## src/rtl/snake_pkg.sv

```systemverilog
// Shared definitions for the snake command controller and the snake game core.
// Holds the direction encoding, the ASCII command bytes, the controller state
// type and a small case-folding helper used by the byte decoder.
package snake_pkg;

  localparam logic [1:0] DIR_UP    = 2'b00;
  localparam logic [1:0] DIR_RIGHT = 2'b01;
  localparam logic [1:0] DIR_DOWN  = 2'b10;
  localparam logic [1:0] DIR_LEFT  = 2'b11;

  // Lower-case forms; the decoder folds upper-case letters before comparing.
  localparam logic [7:0] CMD_UP      = 8'h77; // 'w'
  localparam logic [7:0] CMD_RIGHT   = 8'h64; // 'd'
  localparam logic [7:0] CMD_DOWN    = 8'h73; // 's'
  localparam logic [7:0] CMD_LEFT    = 8'h61; // 'a'
  localparam logic [7:0] CMD_PAUSE   = 8'h70; // 'p'
  localparam logic [7:0] CMD_RESTART = 8'h72; // 'r'
  localparam logic [7:0] CMD_FASTER  = 8'h2B; // '+'
  localparam logic [7:0] CMD_SLOWER  = 8'h2D; // '-'

  typedef enum logic [1:0] {
    ST_IDLE,
    ST_RUN,
    ST_PAUSE
  } state_t;

  function automatic logic [7:0] to_lower(input logic [7:0] c);
    return ((c >= 8'h41) && (c <= 8'h5A)) ? (c | 8'h20) : c;
  endfunction

endpackage

```

## src/rtl/snake_cmd_ctrl_if.sv

```systemverilog
// Bundle between the UART receiver / game core and the command controller.
//   rx_data, rx_wr : received byte and its one-cycle strobe (into controller)
//   dir, step, game_rst, paused, running, speed, fifo_level, overflow :
//                    game-side outputs of the controller
// slave  : controller side.   master : UART + game core side.
interface snake_cmd_ctrl_if #(
  parameter int unsigned DEPTH = 4
);
  logic [7:0]                   rx_data;
  logic                         rx_wr;
  logic [1:0]                   dir;
  logic                         step;
  logic                         game_rst;
  logic                         paused;
  logic                         running;
  logic [1:0]                   speed;
  logic [$clog2(DEPTH+1)-1:0]   fifo_level;
  logic                         overflow;

  modport slave (
    input  rx_data, rx_wr,
    output dir, step, game_rst, paused, running, speed, fifo_level, overflow
  );

  modport master (
    output rx_data, rx_wr,
    input  dir, step, game_rst, paused, running, speed, fifo_level, overflow
  );
endinterface

```

## src/rtl/snake_cmd_ctrl_cmd_fifo.sv

```systemverilog
// cmd_fifo: synchronous DEPTH x 2-bit FIFO for queued direction commands.
//   push/din  : write one entry (accepted when not full, or when popping too)
//   pop/dout  : read one entry; dout is first-word-fall-through
//   flush     : empty the FIFO (wins over push/pop)
//   empty/full/level : occupancy, derived from the registered level count
module cmd_fifo #(
  parameter  int unsigned DEPTH = 4,
  localparam int unsigned AW    = (DEPTH > 1) ? $clog2(DEPTH) : 1,
  localparam int unsigned LW    = $clog2(DEPTH + 1)
) (
  input  logic          clk,
  input  logic          rst,
  input  logic          push,
  input  logic          pop,
  input  logic          flush,
  input  logic [1:0]    din,
  output logic [1:0]    dout,
  output logic          empty,
  output logic          full,
  output logic [LW-1:0] level
);

  logic [1:0]    mem [DEPTH];
  logic [AW-1:0] wr_ptr;
  logic [AW-1:0] rd_ptr;
  logic          do_push;
  logic          do_pop;

  assign empty   = (level == '0);
  assign full    = (level == LW'(DEPTH));
  // A push into a full FIFO still succeeds when an entry leaves in the same cycle.
  assign do_push = push && !flush && (!full || pop);
  assign do_pop  = pop && !flush && !empty;
  assign dout    = mem[rd_ptr];

  always_ff @(posedge clk) begin
    if (do_push) begin
      mem[wr_ptr] <= din;
    end
  end

  always_ff @(posedge clk) begin
    if (rst || flush) begin
      wr_ptr <= '0;
      rd_ptr <= '0;
      level  <= '0;
    end else begin
      if (do_push) begin
        wr_ptr <= wr_ptr + AW'(1);
      end
      if (do_pop) begin
        rd_ptr <= rd_ptr + AW'(1);
      end
      level <= level + LW'(do_push) - LW'(do_pop);
    end
  end

endmodule

```

## src/rtl/snake_cmd_ctrl.sv

```systemverilog
// snake_cmd_ctrl: decodes UART bytes into snake game commands, queues direction
// keys, generates the game tick and releases at most one direction per tick.
//   clk, rst : system clock, synchronous active-high reset
//   bus      : rx_data/rx_wr in; dir, step, game_rst, paused, running, speed,
//              fifo_level, overflow out (all registered)
module snake_cmd_ctrl
  import snake_pkg::*;
#(
  parameter int unsigned DEPTH     = 4,
  parameter int unsigned TICK_BASE = 1_250_000
) (
  input logic            clk,
  input logic            rst,
  snake_cmd_ctrl_if.slave bus
);

  localparam int unsigned CW = $clog2(TICK_BASE * 8);
  localparam int unsigned LW = $clog2(DEPTH + 1);

  // Last counter value per speed level: period is TICK_BASE << (3 - speed).
  localparam logic [CW-1:0] LAST0 = CW'(TICK_BASE * 8 - 1);
  localparam logic [CW-1:0] LAST1 = CW'(TICK_BASE * 4 - 1);
  localparam logic [CW-1:0] LAST2 = CW'(TICK_BASE * 2 - 1);
  localparam logic [CW-1:0] LAST3 = CW'(TICK_BASE - 1);

  state_t        state;
  logic [CW-1:0] cnt;
  logic [CW-1:0] tick_last;
  logic [1:0]    dir_q;
  logic [1:0]    speed_q;
  logic          step_q;
  logic          game_rst_q;
  logic          paused_q;
  logic          running_q;
  logic          overflow_q;

  logic [7:0]    cmd;
  logic          is_dir;
  logic [1:0]    cmd_dir;
  logic          is_pause;
  logic          is_restart;
  logic          is_faster;
  logic          is_slower;
  logic          faster_ok;
  logic          slower_ok;
  logic          tick;
  logic          push;
  logic          pop;

  logic [1:0]    fifo_dout;
  logic          fifo_empty;
  logic          fifo_full;
  logic [LW-1:0] fifo_level;

  assign cmd = to_lower(bus.rx_data);

  always_comb begin
    is_dir     = 1'b0;
    cmd_dir    = DIR_RIGHT;
    is_pause   = 1'b0;
    is_restart = 1'b0;
    is_faster  = 1'b0;
    is_slower  = 1'b0;
    if (bus.rx_wr) begin
      case (cmd)
        CMD_UP:      begin is_dir = 1'b1; cmd_dir = DIR_UP;    end
        CMD_RIGHT:   begin is_dir = 1'b1; cmd_dir = DIR_RIGHT; end
        CMD_DOWN:    begin is_dir = 1'b1; cmd_dir = DIR_DOWN;  end
        CMD_LEFT:    begin is_dir = 1'b1; cmd_dir = DIR_LEFT;  end
        CMD_PAUSE:   is_pause   = 1'b1;
        CMD_RESTART: is_restart = 1'b1;
        CMD_FASTER:  is_faster  = 1'b1;
        CMD_SLOWER:  is_slower  = 1'b1;
        default:     ;
      endcase
    end
  end

  always_comb begin
    case (speed_q)
      2'd0:    tick_last = LAST0;
      2'd1:    tick_last = LAST1;
      2'd2:    tick_last = LAST2;
      default: tick_last = LAST3;
    endcase
  end

  assign tick      = (state == ST_RUN) && (cnt == tick_last);
  assign push      = is_dir && (state == ST_RUN);
  assign pop       = tick && !fifo_empty;
  assign faster_ok = is_faster && (state != ST_IDLE) && (speed_q != 2'd3);
  assign slower_ok = is_slower && (state != ST_IDLE) && (speed_q != 2'd0);

  cmd_fifo #(
    .DEPTH (DEPTH)
  ) u_fifo (
    .clk   (clk),
    .rst   (rst),
    .push  (push),
    .pop   (pop),
    .flush (is_restart),
    .din   (cmd_dir),
    .dout  (fifo_dout),
    .empty (fifo_empty),
    .full  (fifo_full),
    .level (fifo_level)
  );

  always_ff @(posedge clk) begin
    if (rst) begin
      state      <= ST_IDLE;
      cnt        <= '0;
      dir_q      <= DIR_RIGHT;
      speed_q    <= 2'd1;
      step_q     <= 1'b0;
      game_rst_q <= 1'b0;
      paused_q   <= 1'b0;
      running_q  <= 1'b0;
      overflow_q <= 1'b0;
    end else begin
      step_q     <= 1'b0;
      game_rst_q <= 1'b0;
      if (is_restart) begin
        state      <= ST_IDLE;
        cnt        <= '0;
        dir_q      <= DIR_RIGHT;
        game_rst_q <= 1'b1;
        paused_q   <= 1'b0;
        running_q  <= 1'b0;
      end else begin
        case (state)
          ST_IDLE: begin
            if (is_dir) begin
              state     <= ST_RUN;
              cnt       <= '0;
              dir_q     <= cmd_dir;
              running_q <= 1'b1;
            end
          end
          ST_RUN: begin
            if (tick) begin
              cnt    <= '0;
              step_q <= 1'b1;
              // A queued key opposite to the current heading is dropped.
              if (pop && (fifo_dout != (dir_q ^ 2'b10))) begin
                dir_q <= fifo_dout;
              end
            end else begin
              cnt <= cnt + CW'(1);
            end
            if (push && fifo_full && !pop) begin
              overflow_q <= 1'b1;
            end
            if (is_pause) begin
              state     <= ST_PAUSE;
              running_q <= 1'b0;
              paused_q  <= 1'b1;
            end
          end
          ST_PAUSE: begin
            if (is_pause) begin
              state     <= ST_RUN;
              running_q <= 1'b1;
              paused_q  <= 1'b0;
            end
          end
          default: state <= ST_IDLE;
        endcase
        // Placed after the state case so a speed change wins the counter update.
        if (faster_ok) begin
          speed_q <= speed_q + 2'd1;
          cnt     <= '0;
        end else if (slower_ok) begin
          speed_q <= speed_q - 2'd1;
          cnt     <= '0;
        end
      end
    end
  end

  assign bus.dir        = dir_q;
  assign bus.step       = step_q;
  assign bus.game_rst   = game_rst_q;
  assign bus.paused     = paused_q;
  assign bus.running    = running_q;
  assign bus.speed      = speed_q;
  assign bus.fifo_level = fifo_level;
  assign bus.overflow   = overflow_q;

endmodule

```

## src/flat_wrapper.sv

```systemverilog
// flat-port wrapper written by rule: the top's interface ports become plain ports
module snake_cmd_ctrl_flat import snake_pkg::*;
#(
  parameter int unsigned DEPTH     = 4,
  parameter int unsigned TICK_BASE = 1_250_000
)
  (clk, rst, bus_rx_data, bus_rx_wr, bus_dir, bus_step, bus_game_rst, bus_paused, bus_running, bus_speed, bus_fifo_level, bus_overflow);
  snake_cmd_ctrl_if #(.DEPTH(DEPTH)) bus_i ();
  input logic clk;
  input logic rst;
  input wire logic [$bits(bus_i.rx_data)-1:0] bus_rx_data;
  input wire logic [$bits(bus_i.rx_wr)-1:0] bus_rx_wr;
  output wire logic [$bits(bus_i.dir)-1:0] bus_dir;
  output wire logic [$bits(bus_i.step)-1:0] bus_step;
  output wire logic [$bits(bus_i.game_rst)-1:0] bus_game_rst;
  output wire logic [$bits(bus_i.paused)-1:0] bus_paused;
  output wire logic [$bits(bus_i.running)-1:0] bus_running;
  output wire logic [$bits(bus_i.speed)-1:0] bus_speed;
  output wire logic [$bits(bus_i.fifo_level)-1:0] bus_fifo_level;
  output wire logic [$bits(bus_i.overflow)-1:0] bus_overflow;
  assign bus_i.rx_data = bus_rx_data;
  assign bus_i.rx_wr = bus_rx_wr;
  assign bus_dir = bus_i.dir;
  assign bus_step = bus_i.step;
  assign bus_game_rst = bus_i.game_rst;
  assign bus_paused = bus_i.paused;
  assign bus_running = bus_i.running;
  assign bus_speed = bus_i.speed;
  assign bus_fifo_level = bus_i.fifo_level;
  assign bus_overflow = bus_i.overflow;
  snake_cmd_ctrl #(.DEPTH(DEPTH), .TICK_BASE(TICK_BASE)) u_core (.clk(clk), .rst(rst), .bus(bus_i));
endmodule
```

## config.mk

```make
export PLATFORM = asap7
export DESIGN_NAME = snake_cmd_ctrl_flat
export DESIGN_NICKNAME = d
export VERILOG_FILES = /design/src/rtl/snake_pkg.sv /design/src/rtl/snake_cmd_ctrl_if.sv /design/src/rtl/snake_cmd_ctrl_cmd_fifo.sv /design/src/rtl/snake_cmd_ctrl.sv /design/src/flat_wrapper.sv
export SDC_FILE = /design/constraint.sdc
export NUM_CORES = 1
export LEC_CHECK = 0
export BUFFER_PORTS_ARGS = -buffer_cell BUFx2_ASAP7_75t_R
export CORE_ASPECT_RATIO = 1.4
export CORE_MARGIN = 1
export CORE_UTILIZATION = 32
export CORNER = TC
export DETAILED_ROUTE_END_ITERATION = 8
export GPL_ROUTABILITY_DRIVEN = 0
export PLACE_DENSITY = 0.52
export SLEW_MARGIN = 20
export SYNTH_ARGS = -nofsm -noshare
export SYNTH_HDL_FRONTEND = slang
export SYNTH_HIERARCHICAL = 1
export SYNTH_MINIMUM_KEEP_SIZE = 0
export SYNTH_SLANG_ARGS = --single-unit
```

## constraint.sdc

```tcl
# times in ps, capacitances in fF
create_clock -name clk -period 560 [get_ports clk]
set_input_delay 56 -clock clk [delete_from_list [all_inputs] [get_ports clk]]
set_output_delay 56 -clock clk [all_outputs]
set_load 1 [all_outputs]
```

==> results of run 1 <==
## worst paths after layout
kind / start / endpoint / slack (ps) / cells after the start
worst max-delay path: u_core/bus.speed[1] / u_core/u_fifo/level[2] / 56 / 14
worst min-delay path: rst / u_core/bus.overflow / 10 / 2
worst min register to register: u_core/bus.overflow / u_core/bus.overflow / 54 / 1
worst max register to register: u_core/bus.speed[1] / u_core/u_fifo/level[2] / 56 / 14
## power breakdown
group	leakage, nW	total, mW	switching, mW	internal (mW)
clock	1.62	0.0789	0.0420	0.0369
combinational	41.9	0.0110	0.00662	0.00429
sequential	11.4	0.110	0.000399	0.109
## registers in the layout (all words and copies together) (netlist names), named ones only
register              cells
u_core/u_fifo/mem         8
u_core/cnt               24
u_core/u_fifo/rd_ptr      2
u_core/state              2
u_core/bus.running        1
u_core/bus.game_rst       1
u_core/bus.paused         1
u_core/bus.speed          2
u_core/u_fifo/wr_ptr      2
u_core/bus.overflow       1
u_core/bus.dir            2
u_core/bus.step           1
u_core/u_fifo/level       3
## layout make-up
cell class	instances	area (sq um)	area share, %
Multi-Input combinational cell	304	31.7	56.5
Tap cell	110	3.21	5.72
Inverter	61	2.68	4.79
Clock buffer	6	0.948	1.69
Timing Repair Buffer	26	1.95	3.49
Clock inverter	2	0.452	0.806
Sequential cell	52	15.2	27.0
## cell usage in the layout (no fill, tap or decap), types with 2 or more instances in the layout
cell type,Yosys,final
NAND3x1_ASAP7_75t_R,3,3
OAI22x1_ASAP7_75t_R,2,2
OR5x1_ASAP7_75t_R,8,8
BUFx3_ASAP7_75t_R,6,4
AND5x1_ASAP7_75t_R,2,2
AND4x1_ASAP7_75t_R,17,17
DFFHQNx1_ASAP7_75t_R,52,52
NAND2x1_ASAP7_75t_R,18,18
AND2x2_ASAP7_75t_R,13,13
AO22x1_ASAP7_75t_R,13,13
AO21x1_ASAP7_75t_R,26,26
AOI21x1_ASAP7_75t_R,9,9
AND3x2_ASAP7_75t_R,2,2
BUFx2_ASAP7_75t_R,17,22
BUFx4_ASAP7_75t_R,0,5
INVx1_ASAP7_75t_R,60,60
XNOR2x2_ASAP7_75t_R,5,5
OA211x2_ASAP7_75t_R,14,14
OA21x2_ASAP7_75t_R,51,51
AO31x2_ASAP7_75t_R,2,2
AND3x1_ASAP7_75t_R,31,31
OR2x2_ASAP7_75t_R,11,11
OAI21x1_ASAP7_75t_R,5,5
NOR2x1_ASAP7_75t_R,28,28
OR4x1_ASAP7_75t_R,5,5
XOR2x2_ASAP7_75t_R,3,3
OR3x1_ASAP7_75t_R,23,23
## kinds of logic (layout without fill, tap and decap cells)
logic type                 Yosys count  after routing  share of synthesized area (%)
buffers and inverters               88             95                           9.70
xor gates and xnor gates             9              9                           2.81
adders and majority gates            2              2                          0.647
and+or+nand+nor                    167            167                           30.6
DFF                                 52             52                           29.2
AOI/OAI and AO/OA                  126            126                           27.0
## through the flow
step	util, %	hold WS, ps	instance area [sq um]	instances
after global routing	35.3	7.12	56.1	561
after CTS	35.3	7.97	56.1	561
after floorplan	-	50.7	51.8	444
after global placement	34.4	53.9	54.7	553
after detailed placement	34.4	54.0	54.7	553
final	35.3	10.4	56.1	561
## routing by layer
| metal | GRT usage (%) | vias up |
|---|---|---|
| M7 | 0 | - |
| M6 | 0 | 0 |
| M5 | 1.39 | 0 |
| M4 | 1.68 | 20 |
| M3 | 14.4 | 101 |
| M2 | 12.7 | 2072 |
| M1 | - | 1556 |
==> results, run 1 <==
- The run finished with clean final reports.
- The highest clock rate is 1990 MHz.
- The buffer type at the clock tree root is BUFx4_ASAP7_75t_R.
- The number of pins with negative max-slew slack in the final report is 0.
- For the worst setup path, the data required time is 614 ps.
- The biggest fanout along the worst timing path is 12.
- The number of buffers on the longest clock path is 2.
- The number of buffers and inverters on the critical path is 1.
- The worst setup path is launched from a flip-flop.
- Dividing the detail-routed wire length by the instance count gives 1.94 um.
- The total number of placement rows is 55.
- Setup violations remaining at the end of the flow were counted as 0.
- The kind of cell with the highest combined delay along the critical path is simple AND/OR/NAND/NOR gates.
- The via count of the first global-routing pass came to 3584.
- The synthesized netlist net count is 456.
- The path type of the worst setup path is flip-flop to flip-flop.
- Counting distinct cell types in the post-synthesis netlist gives 41.
- The most repeated cell in the gate-level netlist after synthesis is INVx1_ASAP7_75t_R.
- Wire segments on M3 add up to just over 600 um in the final route.
- Hold repair after CTS inserted 0 buffers.
- The worst setup path is captured at a flip-flop.
- Clock-pin slew was measured on the worst setup and hold paths at 33 ps.
- The H-tree was split into 2 levels.
- The cell count after synthesis is 444.
- The share of Yosys cell area claimed by the top area cell type is 29.2%.
- After legalization and detailed placement, the total HPWL measured a little over 800 um.
- The global-route wire length before repair is 1760 um.
- From bottom edge to top edge, the die measures 17.1 um.
- At the pin with the least slew margin, the transition time is 173 ps.
- The leakage power of the design is 54.9 nW.
- The post-synthesis sequential area ratio is 29.2%.
- The aggregate global-route resource usage is 6.29%.
- The detailed-route via count is 3749.
- For the worst-skew pair, the clock arrives at the later sink with an insertion delay of between 60 and 70 ps.
- The critical path goes through XNOR2x2 > OR5x1 > AO22x1 > OR3x1 > AOI211x1 > AND2x2 > INVx1 > AO21x1 > OR2x2 > NOR2x1 > FAx1 > XNOR2x2 > XNOR2x2 > AND2x2.
- In the post-synthesis netlist, the biggest area contributors are DFFHQNx1_ASAP7_75t_R (29%), OA21x2_ASAP7_75t_R (10%), AND3x1_ASAP7_75t_R (5.2%).
- Of all cell types, the one taking the most synthesized area is DFFHQNx1_ASAP7_75t_R.
- The proportion of layout cells with a drive suffix above 1 is a little under a third.
- The number of filler instances in the final layout is 828.
- The floorplan step set the die width to 12.8 um.
- The path category of the worst min-delay check is input port to flip-flop.
- Dividing the detail-routed via count by the number of cells gives approximately 6.7.
- At the placement stage, the worst setup path has a slack of between 50 and 60 ps.
- The hold violation total from the final report is 0.
- The final setup slack of the worst path is 56.5 ps.
- Once the clock tree was built, the setup fixing pass inserted 0 buffers.
- The first detailed-routing pass took 4 iterations.
- Counting instances in the post-synthesis netlist gives the leading cell types as INVx1_ASAP7_75t_R (60), DFFHQNx1_ASAP7_75t_R (52), OA21x2_ASAP7_75t_R (51), AND3x1_ASAP7_75t_R (31), NOR2x1_ASAP7_75t_R (28).
- Synthesis inferred 52 register bits.
- The final layout net count is roughly 460.
- The synthesized area per cell is 0.117 sq um.
- The worst ir drop on vdd is 1.97 mV.
- In the routed design, unresolved DRC markers number 0.
- For this configuration, the core starts out at a cell density of 32.7%.
- Summed over all failing endpoints, the final setup total negative slack is 0 ps.
- The fraction of the cycle the final worst path needs is approximately 90%.
- The clock drives 52 sinks.
- The floorplan step defined a die boundary enclosing 218 sq um.
- The maximum number of pins on one net before global-route repair is 32.
- Power comes to 200 uW.
- In the final routing, the length of wire on M2 measures roughly 420 um.
- For the final database, setup skew stands at 4.57 ps.
- The sum of overflow across all layers after global routing is 0.
- For this run, the number of Yosys warnings is 34.
- For this design the ratio of total power to cell area is 3560 nW/um^2.
- In this run, CTS created clock tree buffers numbering 5.
- The most repeated library cell on the critical path is XNOR2x2_ASAP7_75t_R.
- In this run the tightest slew margin relative to its limit is 45.9%.
- The post-synthesis cell area is 51.8 sq um.
- 23 I/O pins were placed.
- Post-CTS repair changed the size of 0 cells.
- The number of max-cap violations is 0.
- In this run, the number of DRC markers left after iteration 0 of detailed routing was 84.
- The area added between synthesis and finish is 8.13%.
- Summed over all layers, the routed wires come to between 1000 and 1500 um.
- The longest individual stage delay on the worst path is 94 ps.
- Setup repair after global routing left no endpoint under its margin.
- Wire segments on M4 add up to roughly 46 um in the final route.
- The count of buffers added on input and output ports is 22.
- After floorplanning, the core was sized to cover about 160 sq um.
- The count of nets left with antenna violations after detail routing is 0.
- The endpoint arrival time on the critical path is 558 ps.
- The top flip-flop cell by instance count after synthesis is DFFHQNx1_ASAP7_75t_R.
- The repair_antennas step left the layout with diodes totalling 0.
- For the finished layout, the period the worst path requires is 504 ps.
- After synthesis, the share of flip-flops with an asynchronous set or reset is 0%.
- The slowest stage of the critical path belongs to the cell DFFHQNx1_ASAP7_75t_R.
- TritonCTS built the clock tree.
- The highest layer used for signal routing is M5.
Note: power is estimated with default switching activity, not from simulation.
==> run 2, diff against run 1 <==
==> constraint.sdc (replaced) <==
# times in ps, capacitances in fF
create_clock -name clk -period 560 [get_ports clk]
set_input_delay 112 -clock clk [delete_from_list [all_inputs] [get_ports clk]]
set_output_delay 112 -clock clk [all_outputs]
set_load 1 [all_outputs]
==> run 2 against run 1 <==
Effect of this change: die area did not move; sequential share of layout area rose by 0.13 points; largest cell class unchanged; clock power fell by 3.3%; sequential power hardly changed; combinational power barely moved; critical path type unchanged.
==> results, run 2 (same netlist as run 1, synthesis figures left out) <==
- Status: finished clean (unchanged).
- The number of detailed-routing iterations run before antenna repair is 3 (was 4).
- The share of the core filled with cells in the final layout is 35.1% (was 35.3%).
- The dominant delay contributor by cell family on the critical path is simple AND/OR/NAND/NOR gates (unchanged).
- The number of remaining DRC errors came to 0 (unchanged).
- The number of buffers and inverters on the critical path is 1 (unchanged).
- The terminus of the critical flop-to-flop path is u_core/u_fifo/level[2] (unchanged).
- The cell count of the worst reg-to-reg path is 14 (unchanged).
- The initial core utilization was 32.7% (unchanged).
- The normalized max-slew margin is 55.4% (was 45.9%).
- The final setup TNS is 0 ps (unchanged).
- The number of cells on the worst hold path is 1 (was 2).
- The tightest hold margin is 54.0 ps (was 10.4 ps).
- The routed wire length was 1110 um (was 1090 um).
- The maximum number of pins on one net before global-route repair is 32 (unchanged).
- The proportion of layout cells with a drive suffix above 1 is 31.9% (unchanged).
- The number of endpoints failing setup at the final stage was 0 (unchanged).
- The total number of placement rows is 55 (unchanged).
- The final routed wire length divided by cell count came to 1.98 um (was 1.94 um).
- The vias per cell was 6.78 (was 6.68).
- The aggregate global-route resource usage is 6.28% (was 6.29%).
- The total power after layout is 197 uW (was 200 uW).
- The flip-flop count of the largest register, all copies and words added was 24 (unchanged).
- The violation count after the first detailed-routing iteration is 68 (was 84).
- The count of nets left with antenna violations after detail routing is 0 (unchanged).
- The total M4 wirelength after detailed routing is 40 um (was 46 um).
- The TritonCTS sink count is 52 (unchanged).
- Commonest non-fill, non-tap cells in the layout: INVx1_ASAP7_75t_R (60), DFFHQNx1_ASAP7_75t_R (52), OA21x2_ASAP7_75t_R (51) (unchanged).
- The post-route minimum period is 509 ps (was 504 ps).
- The area added between synthesis and finish is 7.62% (was 8.13%).
- The die height is 17.1 um (unchanged).
- The number of buffers on the longest clock path is 2 (unchanged).
- The leakage power of the design is 54.7 nW (was 54.9 nW).
- RSZ-0062 raised after global routing: false (unchanged).
- The hold path startpoint was u_core/bus.overflow (was rst).
- The endpoint kind of the worst setup timing path is a flip-flop (unchanged).
- The maximum clock skew at final layout was 3.93 ps (was 4.57 ps).
- Cells traversed along the worst timing path: XNOR2x2 > OR5x1 > AO22x1 > OR3x1 > AOI211x1 > AND2x2 > INVx1 > AO21x1 > OR2x2 > NOR2x1 > FAx1 > XNOR2x2 > XNOR2x2 > AND2x2 (unchanged).
- The detailed-route via count was 3801 (was 3749).
- The path type of the worst setup path is flip-flop to flip-flop (unchanged).
- The number of gates given a new drive strength after cts is 0 (unchanged).
- The sum of routed wire segments on M2 is 428 um (was 417 um).
- The clock-pin transition on the worst setup and hold timing paths is 32 ps (was 33 ps).
- The buffer type at the clock tree root is BUFx4_ASAP7_75t_R (unchanged).
- The kind of launch point of the worst setup path is a flip-flop (unchanged).
- The number of port buffers is 22 (unchanged).
- The number of setup buffers added after CTS came to 0 (unchanged).
- The final layout net count is 462 (unchanged).
- The most repeated library cell on the critical path is XNOR2x2_ASAP7_75t_R (unchanged).
- The post-detailed-placement half-perimeter wirelength is 845 um (was 823 um).
- The number of buffers created by CTS was 5 (unchanged).
- The power per standard cell area is 3540 nW/um^2 (was 3560 nW/um^2).
- The number of cells on the critical path is 14 (unchanged).
- The clock latency of the later-clocked register in the worst-skew pair is 61 ps (was 63 ps).
- The worst ir drop on vdd was 1.09 mV (was 1.97 mV).
- The slew at the pin with the worst max-slew slack is 143 ps (was 173 ps).
- The via count of the first global-routing pass is 3624 (was 3584).
- The path category of the worst min-delay check is flip-flop to flip-flop (was input port to flip-flop).
- The sum of overflow across all layers after global routing was 0 (unchanged).
- The number of pins with negative max-slew slack in the final report is 0 (unchanged).
- The register with the most flip-flops is u_core/cnt (unchanged).
- The worst hold endpoint was u_core/bus.overflow (unchanged).
- The I/O pin count came to 23 (unchanged).
- The maximum level of the CTS H-tree was 2 (unchanged).
- The longest individual stage delay on the worst path is 94 ps (about the same).
- The highest clock rate was 1960 MHz (was 1990 MHz).
- The leading cell type in the layout, fill and taps excluded is INVx1_ASAP7_75t_R (unchanged).
- The hold violation total from the final report is 0 (unchanged).
- The final setup slack of the worst path came to 50.6 ps (was 56.5 ps).
- The fraction of the cycle the final worst path needs is 91.0% (was 89.9%).
- The TritonCTS clock tree is built (unchanged).
- The die span in x was 12.8 um (unchanged).
- The biggest fanout along the worst timing path was 12 (unchanged).
- The wire length on M3 is 621 um (was 607 um).
- The number of buffers added to fix hold violations after cts was 0 (unchanged).
- The worst setup slack after placement is 47.4 ps (was 56.7 ps).
- The total inserted antenna cells was 0 (unchanged).
- The die footprint was 218 sq um (unchanged).
- The placeable core region is 159 sq um (unchanged).
- The number of max-cap violations was 0 (unchanged).
- The register-to-register path setup slack was 51 ps (was 56 ps).
- The endpoint arrival time on the critical path is 560 ps (was 558 ps).
- The slowest cell on the critical path is DFFHQNx1_ASAP7_75t_R (unchanged).
- The global-route wire length before repair was 1770 um (was 1760 um).
- The reg-to-reg startpoint is u_core/bus.speed[1] (unchanged).
- Registers with the most flip-flops: u_core/cnt (24), u_core/u_fifo/mem (8), u_core/u_fifo/level (3) (unchanged).
- The required time of the critical path came to 611 ps (was 614 ps).
-- run 2: layout make-up --
class / instances / area, sq um
fillers: 795 / 103
multi-input cells: 304 / 31.7
flip-flops and latches: 52 / 15.2
well taps: 110 / 3.21
inverters: 61 / 2.68
repair buffers: 26 / 1.95
clock buffers: 6 / 0.948
clock inverters: 2 / 0.190
-- run 2: how the worst max path moves through the flow --
stage	endpoint	from	slack (ps)
5_1_grt	u_core/u_fifo/level[2]	u_core/bus.speed[1]	35
3_3_place_gp	u_core/u_fifo/level[2]	bus_rx_data[3]	51
6_report	u_core/u_fifo/level[2]	u_core/bus.speed[1]	51
3_5_place_dp	u_core/u_fifo/level[2]	bus_rx_data[3]	47
2_1_floorplan	u_core/u_fifo/level[2]	bus_rx_data[3]	63
4_1_cts	u_core/u_fifo/level[2]	u_core/bus.speed[1]	53
-- run 2: worst reg2reg max path, stage delays in order (launching register included) --
cell and delay [ps]:
DFFHQNx1_ASAP7_75t_R 94, XNOR2x2_ASAP7_75t_R 50, OR5x1_ASAP7_75t_R 46, AO22x1_ASAP7_75t_R 32
OR3x1_ASAP7_75t_R 33, AOI211x1_ASAP7_75t_R 19, AND2x2_ASAP7_75t_R 30, INVx1_ASAP7_75t_R 22
AO21x1_ASAP7_75t_R 32, OR2x2_ASAP7_75t_R 28, NOR2x1_ASAP7_75t_R 14, FAx1_ASAP7_75t_R 22
XNOR2x2_ASAP7_75t_R 32, XNOR2x2_ASAP7_75t_R 28, AND2x2_ASAP7_75t_R 19
-- run 2: metrics by stage --
| stage | area [sq um] | cells |
|---|---|---|
| 3_3_place_gp | 54.7 | 553 |
| 4_1_cts | 55.8 | 561 |
| 5_1_grt | 55.8 | 561 |
| 6_report | 55.8 | 561 |
| 3_5_place_dp | 54.7 | 553 |
| 2_1_floorplan | 51.8 | 444 |
-- run 2: power by group --
group / internal [mW] / total (mW) / switching (mW) / leakage [nW]
logic: 0.00441 / 0.0111 / 0.00665 / 41.8
registers: 0.109 / 0.110 / 0.000393 / 11.4
clock network: 0.0361 / 0.0763 / 0.0402 / 1.54
total: 0.150 / 0.197 / 0.0472 / 54.7
-- run 2: per-layer routing --
layer	vias to the layer above	part of all wire, %	global-route usage, %
M1	1557	-	-
M2	2116	39	12.8
M3	111	56	14.7
M4	17	3.6	1.28
M5	0	1.7	1.34
M6	0	0	0
M7	-	0	0
==> run 3, diff against run 2 <==
--- a/config.mk
+++ b/config.mk
@@ -5,6 +5,7 @@
 export SDC_FILE = /design/constraint.sdc
 export NUM_CORES = 1
 export LEC_CHECK = 0
+export ABC_AREA = 1
 export BUFFER_PORTS_ARGS = -buffer_cell BUFx2_ASAP7_75t_R
 export CORE_ASPECT_RATIO = 1.4
 export CORE_MARGIN = 1
@@ -12,7 +13,7 @@
 export CORNER = TC
 export DETAILED_ROUTE_END_ITERATION = 8
 export GPL_ROUTABILITY_DRIVEN = 0
-export PLACE_DENSITY = 0.52
+export PLACE_DENSITY = 0.51
 export SLEW_MARGIN = 20
 export SYNTH_ARGS = -nofsm -noshare
 export SYNTH_HDL_FRONTEND = slang
==> constraint.sdc (replaced) <==
# times in ps, capacitances in fF
create_clock -name clk -period 645 [get_ports clk]
set_input_delay 129 -clock clk [delete_from_list [all_inputs] [get_ports clk]]
set_output_delay 129 -clock clk [all_outputs]
set_load 1 [all_outputs]
==> run 3 against run 2 <==
Effect of this change: synthesized area rose by 10%; wire length fell by 3.0%; die area rose by 9.0%; first-iteration DRC count fell by 24%; largest power group unchanged; register-to-register slack improved by 86 ps; critical path type unchanged; combinational power fell by 9%; via count fell by 2.8%; sequential share of layout area fell by 2.9 points.
==> results, run 3 <==
- Status: finished clean (unchanged).
- The main combinational cell family by area after synthesis is simple AND/OR/NAND/NOR gates (unchanged).
- The die span in x came to 13.3 um (was 12.8 um).
- The number of buffers added to fix hold violations after cts is 0 (unchanged).
- The async set or reset register ratio after synthesis is 0% (unchanged).
- The xor-xnor portion of the synthesized cell area is 3.92% (was 2.81%).
- The proportion of layout cells with a drive suffix above 1 is 17.5% (was 31.9%).
- Cell types occupying the most area after synthesis: DFFHQNx1_ASAP7_75t_R (26%), NAND3x1_ASAP7_75t_R (9.8%), AOI21x1_ASAP7_75t_R (9.4%) (was DFFHQNx1_ASAP7_75t_R (29%), OA21x2_ASAP7_75t_R (10%), AND3x1_ASAP7_75t_R (5.2%)).
- The leakage power of the design is 56.9 nW (was 54.7 nW).
- The path type of the worst setup path is flip-flop to flip-flop (unchanged).
- The number of endpoints failing setup at the final stage is 0 (unchanged).
- The highest clock rate was 1970 MHz (was 1960 MHz).
- The flip-flop count of the largest register, all copies and words added is 24 (unchanged).
- The endpoint kind of the worst setup timing path is a flip-flop (unchanged).
- The maximum clock skew at final layout came to 4.22 ps (was 3.93 ps).
- The endpoint arrival time on the critical path is 557 ps (was 560 ps).
- The final setup TNS is 0 ps (unchanged).
- The slew at the pin with the worst max-slew slack is 163 ps (was 143 ps).
- The top flip-flop cell by instance count after synthesis is DFFHQNx1_ASAP7_75t_R (unchanged).
- The detailed-route via count is 3694 (was 3801).
- The post-synthesis cell area is 57.2 sq um (was 51.8 sq um).
- The die height is 17.8 um (was 17.1 um).
- The TritonCTS clock tree is built (unchanged).
- The required time of the critical path came to 694 ps (was 611 ps).
- The number of buffers created by CTS is 5 (unchanged).
- The clock latency of the later-clocked register in the worst-skew pair came to 62 ps (was 61 ps).
- The leading cell type in the layout, fill and taps excluded is INVx1_ASAP7_75t_R (unchanged).
- The violation count after the first detailed-routing iteration is 52 (was 68).
- The most repeated cell in the gate-level netlist after synthesis is INVx1_ASAP7_75t_R (unchanged).
- The global routing usage on M4 is 1.61% (was 1.28%).
- The aggregate global-route resource usage was 5.80% (was 6.28%).
- The count of unique library cells instantiated by Yosys came to 32 (was 41).
- Synth cell count leaders: INVx1_ASAP7_75t_R (73), NAND2x1_ASAP7_75t_R (58), NOR2x1_ASAP7_75t_R (55), DFFHQNx1_ASAP7_75t_R (52), AOI21x1_ASAP7_75t_R (46) (was INVx1_ASAP7_75t_R (60), DFFHQNx1_ASAP7_75t_R (52), OA21x2_ASAP7_75t_R (51), AND3x1_ASAP7_75t_R (31), NOR2x1_ASAP7_75t_R (28)).
- The final routed wire length divided by cell count came to 1.74 um (was 1.98 um).
- The busiest layer in global routing is M3 (unchanged).
- The number of buffers on the longest clock path was 2 (unchanged).
- The post-synthesis cell type with the largest combined area was DFFHQNx1_ASAP7_75t_R (unchanged).
- The share of Yosys cell area claimed by the top area cell type is 26.5% (was 29.2%).
- The flip-flop and latch area is 15.2 sq um (unchanged).
- The path category of the worst min-delay check is flip-flop to flip-flop (unchanged).
- The fraction of the cycle the final worst path needs was 78.9% (was 91.0%).
- The count of nets left with antenna violations after detail routing is 0 (unchanged).
- The total number of placement rows is 58 (was 55).
- The number of max-cap violations is 0 (unchanged).
- The post-detailed-placement half-perimeter wirelength is 862 um (was 845 um).
- The biggest fanout along the worst timing path is 11 (was 12).
- The vias per cell was 5.97 (was 6.78).
- The initial core utilization is 32.5% (was 32.7%).
- The routed wire length is 1080 um (was 1110 um).
- The cell count after synthesis is 486 (was 444).
- The placeable core region came to 176 sq um (was 159 sq um).
- The global routing M2 resource utilization came to 11.0% (was 12.8%).
- The area added between synthesis and finish is 8.94% (was 7.62%).
- The number of port buffers is 22 (unchanged).
- The area of combinational cells with multiple inputs is 37.0 sq um (was 31.7 sq um).
- The buffer type at the clock tree root is BUFx4_ASAP7_75t_R (unchanged).
- The yosys synthesis warning count is 34 (unchanged).
- The TritonCTS sink count is 52 (unchanged).
- The sum of overflow across all layers after global routing is 0 (unchanged).
- The die footprint is 237 sq um (was 218 sq um).
- The global-route wire length before repair is 1790 um (was 1770 um).
- The synthesized area per cell is 0.118 sq um (was 0.117 sq um).
- The maximum level of the CTS H-tree was 2 (unchanged).
- The final layout net count is 514 (was 462).
- The post-synthesis sequential area ratio is 26.5% (was 29.2%).
- The number of remaining DRC errors is 0 (unchanged).
- The total inserted antenna cells came to 0 (unchanged).
- The number of filler instances in the final layout came to 909 (was 795).
- The register with the most flip-flops is u_core/cnt (unchanged).
- The I/O pin count is 23 (unchanged).
- The post-route minimum period is 509 ps (about the same).
- The post-synthesis simple-gate area fraction was 38.4% (was 30.6%).
- The clock-pin transition on the worst setup and hold timing paths came to 32 ps (about the same).
- The fraction of M3 tracks used by global routing was 13.9% (was 14.7%).
- The number of gates given a new drive strength after cts was 0 (unchanged).
- The kind of launch point of the worst setup path is a flip-flop (unchanged).
- RSZ-0062 raised after global routing: false (unchanged).
- The share of synthesized cell area in full adder, half adder and majority cells came to 0.357% (was 0.647%).
- The number of pins with negative max-slew slack in the final report is 0 (unchanged).
- The number of setup buffers added after CTS came to 0 (unchanged).
- The compound-gate portion of the synthesized area is 22.0% (was 27.0%).
- The synthesized netlist net count is 498 (was 456).
- Commonest non-fill, non-tap cells in the layout: INVx1_ASAP7_75t_R (73), NAND2x1_ASAP7_75t_R (58), NOR2x1_ASAP7_75t_R (55) (was INVx1_ASAP7_75t_R (60), DFFHQNx1_ASAP7_75t_R (52), OA21x2_ASAP7_75t_R (51)).
- The maximum number of pins on one net before global-route repair is 29 (was 32).
- The via count of the first global-routing pass is 3795 (was 3624).
- The hold violation total from the final report is 0 (unchanged).
- The number of detailed-routing iterations run before antenna repair was 2 (was 3).
- Registers with the most flip-flops: u_core/cnt (24), u_core/u_fifo/mem (8), u_core/u_fifo/level (3) (unchanged).
- The share of the core filled with cells in the final layout is 35.5% (was 35.1%).
- The worst ir drop on vdd was 1.16 mV (was 1.09 mV).
- The power per standard cell area is 2780 nW/um^2 (was 3540 nW/um^2).
- The synthesized flop and latch total came to 52 (unchanged).
- The normalized max-slew margin is 49.1% (was 55.4%).
-- run 3: kinds of logic (layout without fill, tap and decap cells) --
logic type	after synthesis	count (layout)
xor gates and xnor gates	14	14
AOI/OAI and AO/OA	113	113
and+or+nand+nor	212	212
buffers and inverters	94	111
DFF	52	52
adders and majority gates	1	1
-- run 3: per-layer routing --
metal	wire [um]	part of all wire (%)
M2	399	37
M3	622	58
M7	0	0
M6	0	0
M4	36	3.3
M5	19	1.8
-- run 3: critical path, cell delays in order (launching register included) --
cell and delay, ps:
DFFHQNx1_ASAP7_75t_R 65, INVx1_ASAP7_75t_R 34, NOR2x1_ASAP7_75t_R 56, OAI21x1_ASAP7_75t_R 21, NOR2x1_ASAP7_75t_R 15, NAND2x1_ASAP7_75t_R 15
NOR2x1_ASAP7_75t_R 13, NAND2x1_ASAP7_75t_R 14, NOR3x1_ASAP7_75t_R 31, AND2x2_ASAP7_75t_R 41, NAND2x1_ASAP7_75t_R 23, INVx1_ASAP7_75t_R 14
OAI21x1_ASAP7_75t_R 21, NOR2x1_ASAP7_75t_R 29, OA21x2_ASAP7_75t_R 31, FAx1_ASAP7_75t_R 24, XOR2x2_ASAP7_75t_R 33, NOR2x1_ASAP7_75t_R 10
-- run 3: through the flow --
stage	total power, mW	hold slack [ps]	instance area [sq um]	std cells	setup WS [ps]
floorplan	0.107	51.4	57.2	486	137
global placement	0.109	53.3	61.0	611	94.3
detailed placement	0.109	53.3	61.0	611	88.2
CTS	0.176	52.6	62.4	619	139
global route	0.178	54.3	62.4	619	113
finish	0.174	51.9	62.4	619	136
-- run 3: report_power, final --
group / switching, mW / internal (mW) / total (mW)
combinational: 0.00730 / 0.00273 / 0.0101
clock: 0.0367 / 0.0321 / 0.0687
sequential: 0.0000968 / 0.0947 / 0.0948
total: 0.0441 / 0.129 / 0.174
-- run 3: layout make-up --
class                      instances  share of cell area [%]
clock inverter                     2                   0.725
sequential                        52                    24.3
tap                              116                    5.42
inverter                          79                    5.80
clock buffer                       6                    1.52
timing repair buffer              24                    2.85
multi-input combinational        340                    59.4
-- run 3: path summary, 6_finish.rpt --
| check | from | end | slack [ps] | cells past startpoint |
|---|---|---|---|---|
| worst max-delay path | u_core/state[1] | u_core/u_fifo/level[2] | 136 | 17 |
| worst min-delay path | u_core/bus.running | u_core/bus.running | 52 | 1 |
| worst max register to register | u_core/state[1] | u_core/u_fifo/level[2] | 136 | 17 |
| worst min register to register | u_core/bus.running | u_core/bus.running | 52 | 1 |
